### config.mk
export PLATFORM = ihp-sg13g2
export DESIGN_NAME = memory_arbiter
export DESIGN_NICKNAME = d
export VERILOG_FILES = /design/src/rtl/memory_arbiter.sv
export SDC_FILE = /design/constraint.sdc
export NUM_CORES = 1
export LEC_CHECK = 0
export BUFFER_PORTS_ARGS = -buffer_cell sg13g2_buf_2
export CORE_MARGIN = 22
export CORE_UTILIZATION = 26
export DETAILED_ROUTE_END_ITERATION = 7
export PLACE_DENSITY = 0.79
export SYNTH_ARGS = -nofsm -noshare
export SYNTH_HDL_FRONTEND = slang
export SYNTH_SLANG_ARGS = --single-unit
export TNS_END_PERCENT = 10
### constraint.sdc
create_clock -name CLK -period 0.9 [get_ports CLK]
set_clock_uncertainty 0.05 [all_clocks]
set_input_delay 0.18 -clock CLK [delete_from_list [all_inputs] [get_ports CLK]]
set_output_delay 0.18 -clock CLK [all_outputs]
set_load 0.005 [all_outputs]
### src/rtl/memory_arbiter.sv
// Arbitrates instruction- and data-cache word requests onto a single-ported RAM.
// Data wins by default; after STREAK_MAX data grants a pending fetch is forced through.
module memory_arbiter #(
   parameter int unsigned WORD_W     = 32,
   parameter int unsigned STREAK_MAX = 2
) (
   input  logic              CLK,
   input  logic              nRST,
   input  logic              iREN,
   input  logic [WORD_W-1:0] iaddr,
   output logic              iwait,
   output logic [WORD_W-1:0] iload,
   input  logic              dREN,
   input  logic              dWEN,
   input  logic [WORD_W-1:0] daddr,
   input  logic [WORD_W-1:0] dstore,
   output logic              dwait,
   output logic [WORD_W-1:0] dload,
   output logic              ramREN,
   output logic              ramWEN,
   output logic [WORD_W-1:0] ramaddr,
   output logic [WORD_W-1:0] ramstore,
   input  logic [WORD_W-1:0] ramload,
   input  logic [1:0]        ramstate
);

   localparam int unsigned STREAK_W = (STREAK_MAX > 0) ? $clog2(STREAK_MAX + 1) : 1;
   localparam logic [STREAK_W-1:0] STREAK_LIM = STREAK_W'(STREAK_MAX);
   localparam logic [1:0] RAM_ACCESS = 2'b10;

   typedef enum logic [1:0] {StIdle, StDGrant, StIGrant} state_e;

   state_e              r_state, w_state_next;
   logic [STREAK_W-1:0] r_streak, w_streak_next;
   logic                w_dreq, w_access, w_forced;

   assign w_dreq   = dREN | dWEN;
   assign w_access = (ramstate == RAM_ACCESS);
   assign w_forced = iREN && (r_streak == STREAK_LIM);

   always_ff @(posedge CLK or negedge nRST) begin
      if (!nRST) begin
         r_state  <= StIdle;
         r_streak <= '0;
      end else begin
         r_state  <= w_state_next;
         r_streak <= w_streak_next;
      end
   end

   always_comb begin
      w_state_next  = r_state;
      w_streak_next = r_streak;
      ramREN        = 1'b0;
      ramWEN        = 1'b0;
      ramaddr       = '0;
      ramstore      = '0;
      iwait         = 1'b1;
      dwait         = 1'b1;
      iload         = '0;
      dload         = '0;
      unique case (r_state)
         StIdle: begin
            if (!iREN) w_streak_next = '0;
            if (w_dreq && !w_forced) w_state_next = StDGrant;
            else if (iREN)           w_state_next = StIGrant;
         end
         StDGrant: begin
            ramWEN   = dWEN;
            ramREN   = dREN & ~dWEN;
            ramaddr  = daddr;
            ramstore = dstore;
            // A withdrawn request never completes, even if the RAM reports ACCESS.
            if (!w_dreq) begin
               w_state_next = StIdle;
            end else if (w_access) begin
               dwait        = 1'b0;
               dload        = ramload;
               w_state_next = StIdle;
               if (r_streak != STREAK_LIM) w_streak_next = r_streak + STREAK_W'(1);
            end
         end
         StIGrant: begin
            ramREN  = 1'b1;
            ramaddr = iaddr;
            if (!iREN) begin
               w_state_next = StIdle;
            end else if (w_access) begin
               iwait         = 1'b0;
               iload         = ramload;
               w_state_next  = StIdle;
               w_streak_next = '0;
            end
         end
         default: w_state_next = StIdle;
      endcase
   end

endmodule

==> run summary <==
Post-Syn Instances - 212
FF+latch count, synth - 4
Pin count of the biggest net entering global routing - 9
Post-Synthesis Cell Area - 2150 um^2
I/O Buffers - 266
Fraction of layout cells with a size suffix above 1 - 60.5%
Fin cells - 514
Synth warn - 1
Worst-margin pin slew - 0.172 ns
Die W - 135 um
Leak - 226 nW
Starting Density - 27.3%
Tap cell count - 0
DR DRC count - 0
Final setup violation count - 134
Critical path type - flop to output port
Reg clk slew, reported paths - 0.03 ns
Final core utilization - 65.0%
Die height - 135 um
CTS H-tree lvls - 1
Crit Path Max Fanout - 8
Fin crit period - 1.23 ns
Synthesized area per cell - 10.2 um^2
Wire per inst - 27.5 um
Vias in the first global route - 2341
Multi-input gate area - 1490 um^2
Die area - 18200 um^2
Worst Hold Class - input port to async pin
Number of fill cells - 445
Routed vias/inst - 4.62
DR WL Metal3 - 6610 um
Wl on Metal2 - 7270 um
Synth top area share - 41.8%
PD cells - 340 nW/um^2
Leading cell type in the layout, fill and taps excluded - buf_2
Worst EP arrival - 1.00 ns
Clk Latency, worst-skew pair - 0.16 ns
Initial drt markers - 111
Setup crit end kind - output port
Placed Cells - 503
Max-Slew Margin vs Limit - 93.2%
CTS Buf Count - 3
First-pass GRT wire length - 18500 um
Worst path top cell family by delay - buffers and inverters
Syn nets - 347
Drt total wl - 14100 um
Placer congestion estimate - 0.665
Row count - 23
N_diodes - 0
Synth area leader - and2_1
CP startpoint kind - flop
Final worst slack - -0.325 ns
Slowest cell delay on critical path - 0.19 ns
Slowest cell on crit path - dfrbpq_2
Crit-path cells - buf_2 -> nor2b_2 -> and3_2 -> buf_8 -> buf_8 -> and2_1 -> buf_2
MaxCap Viol Count - 0
Most frequent cells in the layout - buf_2 (275), and2_1 (99), inv_1 (35)
Top cells by area, synth - and2_1 (42%), a22oi_1 (16%), dfrbpq_1 (9.1%), inv_1 (8.9%), buf_8 (8.8%)
Failing checks - setup timing
CP Data Required Time - 0.67 ns
DRT Pass-1 Iters - 4
Netlist cell types - 19
Seq/Total Area, Yosys - 9.11%
Nets@finish - 650
Clock Sinks - 4
Clock root buffer - buf_4
RSZ-0062 raised after global routing - yes
WP buf/inv - 4
Final Hold Viols - 0
Vias - 2375
Reg area - 200 um^2
Max Root-Sink Buffers - 2
Grt ovf - 0
Final ANT Viol Nets - 0
Initial antenna violation count - 0
Max-fanout violation count - 0
CTS tree - built
Outcome - finished, violations left
Final max-slew violation count - 0
Syn-to-layout area delta - 138%
Metal4 Wirelength - 220 um
Fmax - 816 MHz
Hpwl dp - 12700 um
GRT Resource Usage Total - 9.72%
IO Count - 267
Core Area - 7890 um^2
VDD IR max - 0.00311 V
Part of the cycle the worst path needs - 136%
final timing paths:
path                       slack (ns)  cells past startpoint                 endpoint                    from
min in group CLK                 0.28                      5   r_state[1]$_DFFE_PN0P_                    iREN
hold / removal                   0.18                      1  r_streak[0]$_DFFE_PN0P_                    nRST
setup reg to reg                -0.10                      7  r_streak[0]$_DFFE_PN0P_  r_state[0]$_DFFE_PN0P_
max in group asynchronous        0.60                      1   r_state[0]$_DFFE_PN0P_                    nRST
hold reg to reg                  0.28                      1   r_state[0]$_DFFE_PN0P_  r_state[1]$_DFFE_PN0P_
setup / recovery                -0.33                      7                 iload[0]  r_state[0]$_DFFE_PN0P_
power breakdown:
group | total (mW) | internal, mW | switching [mW]
Clock | 0.192 | 0.134 | 0.0578
Combinational | 1.24 | 0.749 | 0.494
Sequential | 0.307 | 0.287 | 0.0198
Total | 1.74 | 1.17 | 0.571
sequential cells by signal (all words and copies together) (netlist names):
register,cells
r_streak,2
r_state,2
per-stage QoR:
step	worst slack, ns	hold WS, ns	cell area (um^2)	power [mW]	TNS, ns
after floorplan	-0.0156	0.227	2170	0.742	-0.600
after global placement	-0.198	0.284	4850	1.43	-18.94
after detailed placement	-0.199	0.298	4850	1.45	-19.55
after CTS	-0.322	0.174	5050	1.74	-35.17
after global routing	-0.384	0.167	5130	1.87	-43.02
final	-0.325	0.176	5130	1.74	-34.57
routing by layer:
metal,track usage (%),part of all wire (%)
Metal5,0,0.26
Metal4,0,1.6
Metal3,16.0,47
Metal2,23.8,51
Yosys cell counts, drive strengths merged:
library cell and count:
nor4 1, or2 1, and2 99, nor2b 6, nor3 3, a221oi 1, inv 36, a22oi 32
nor2 3, and3 2, nand2 2, a21o 3, buf 19, dfrbpq 4
cell families after synthesis:
group           after synthesis  synth area share [%]
buf+inv                      55                  22.1
compound gates               36                  18.6
simple gates                117                  50.2
flops                         4                  9.11
final cells by class:
| type | instances | area share (%) |
|---|---|---|
| clock buffer | 4 | 0.991 |
| multi-input combinational | 153 | 29.0 |
| sequential | 4 | 3.89 |
| inverter | 36 | 3.86 |
| timing repair buffer | 317 | 62.2 |
timing repair:
| item | CTS | global route |
|---|---|---|
| cloned | 0 | 0 |
| setup buffers | 5 | 2 |
| hold buffers | 0 | 0 |
| endpoints found under the hold margin | 0 | 0 |
| pin swaps | 44 | 10 |
| setup endpoints to repair | 134 | 134 |
| gates resized for setup | 18 | 7 |
Note: power is estimated with default switching activity, not from simulation.
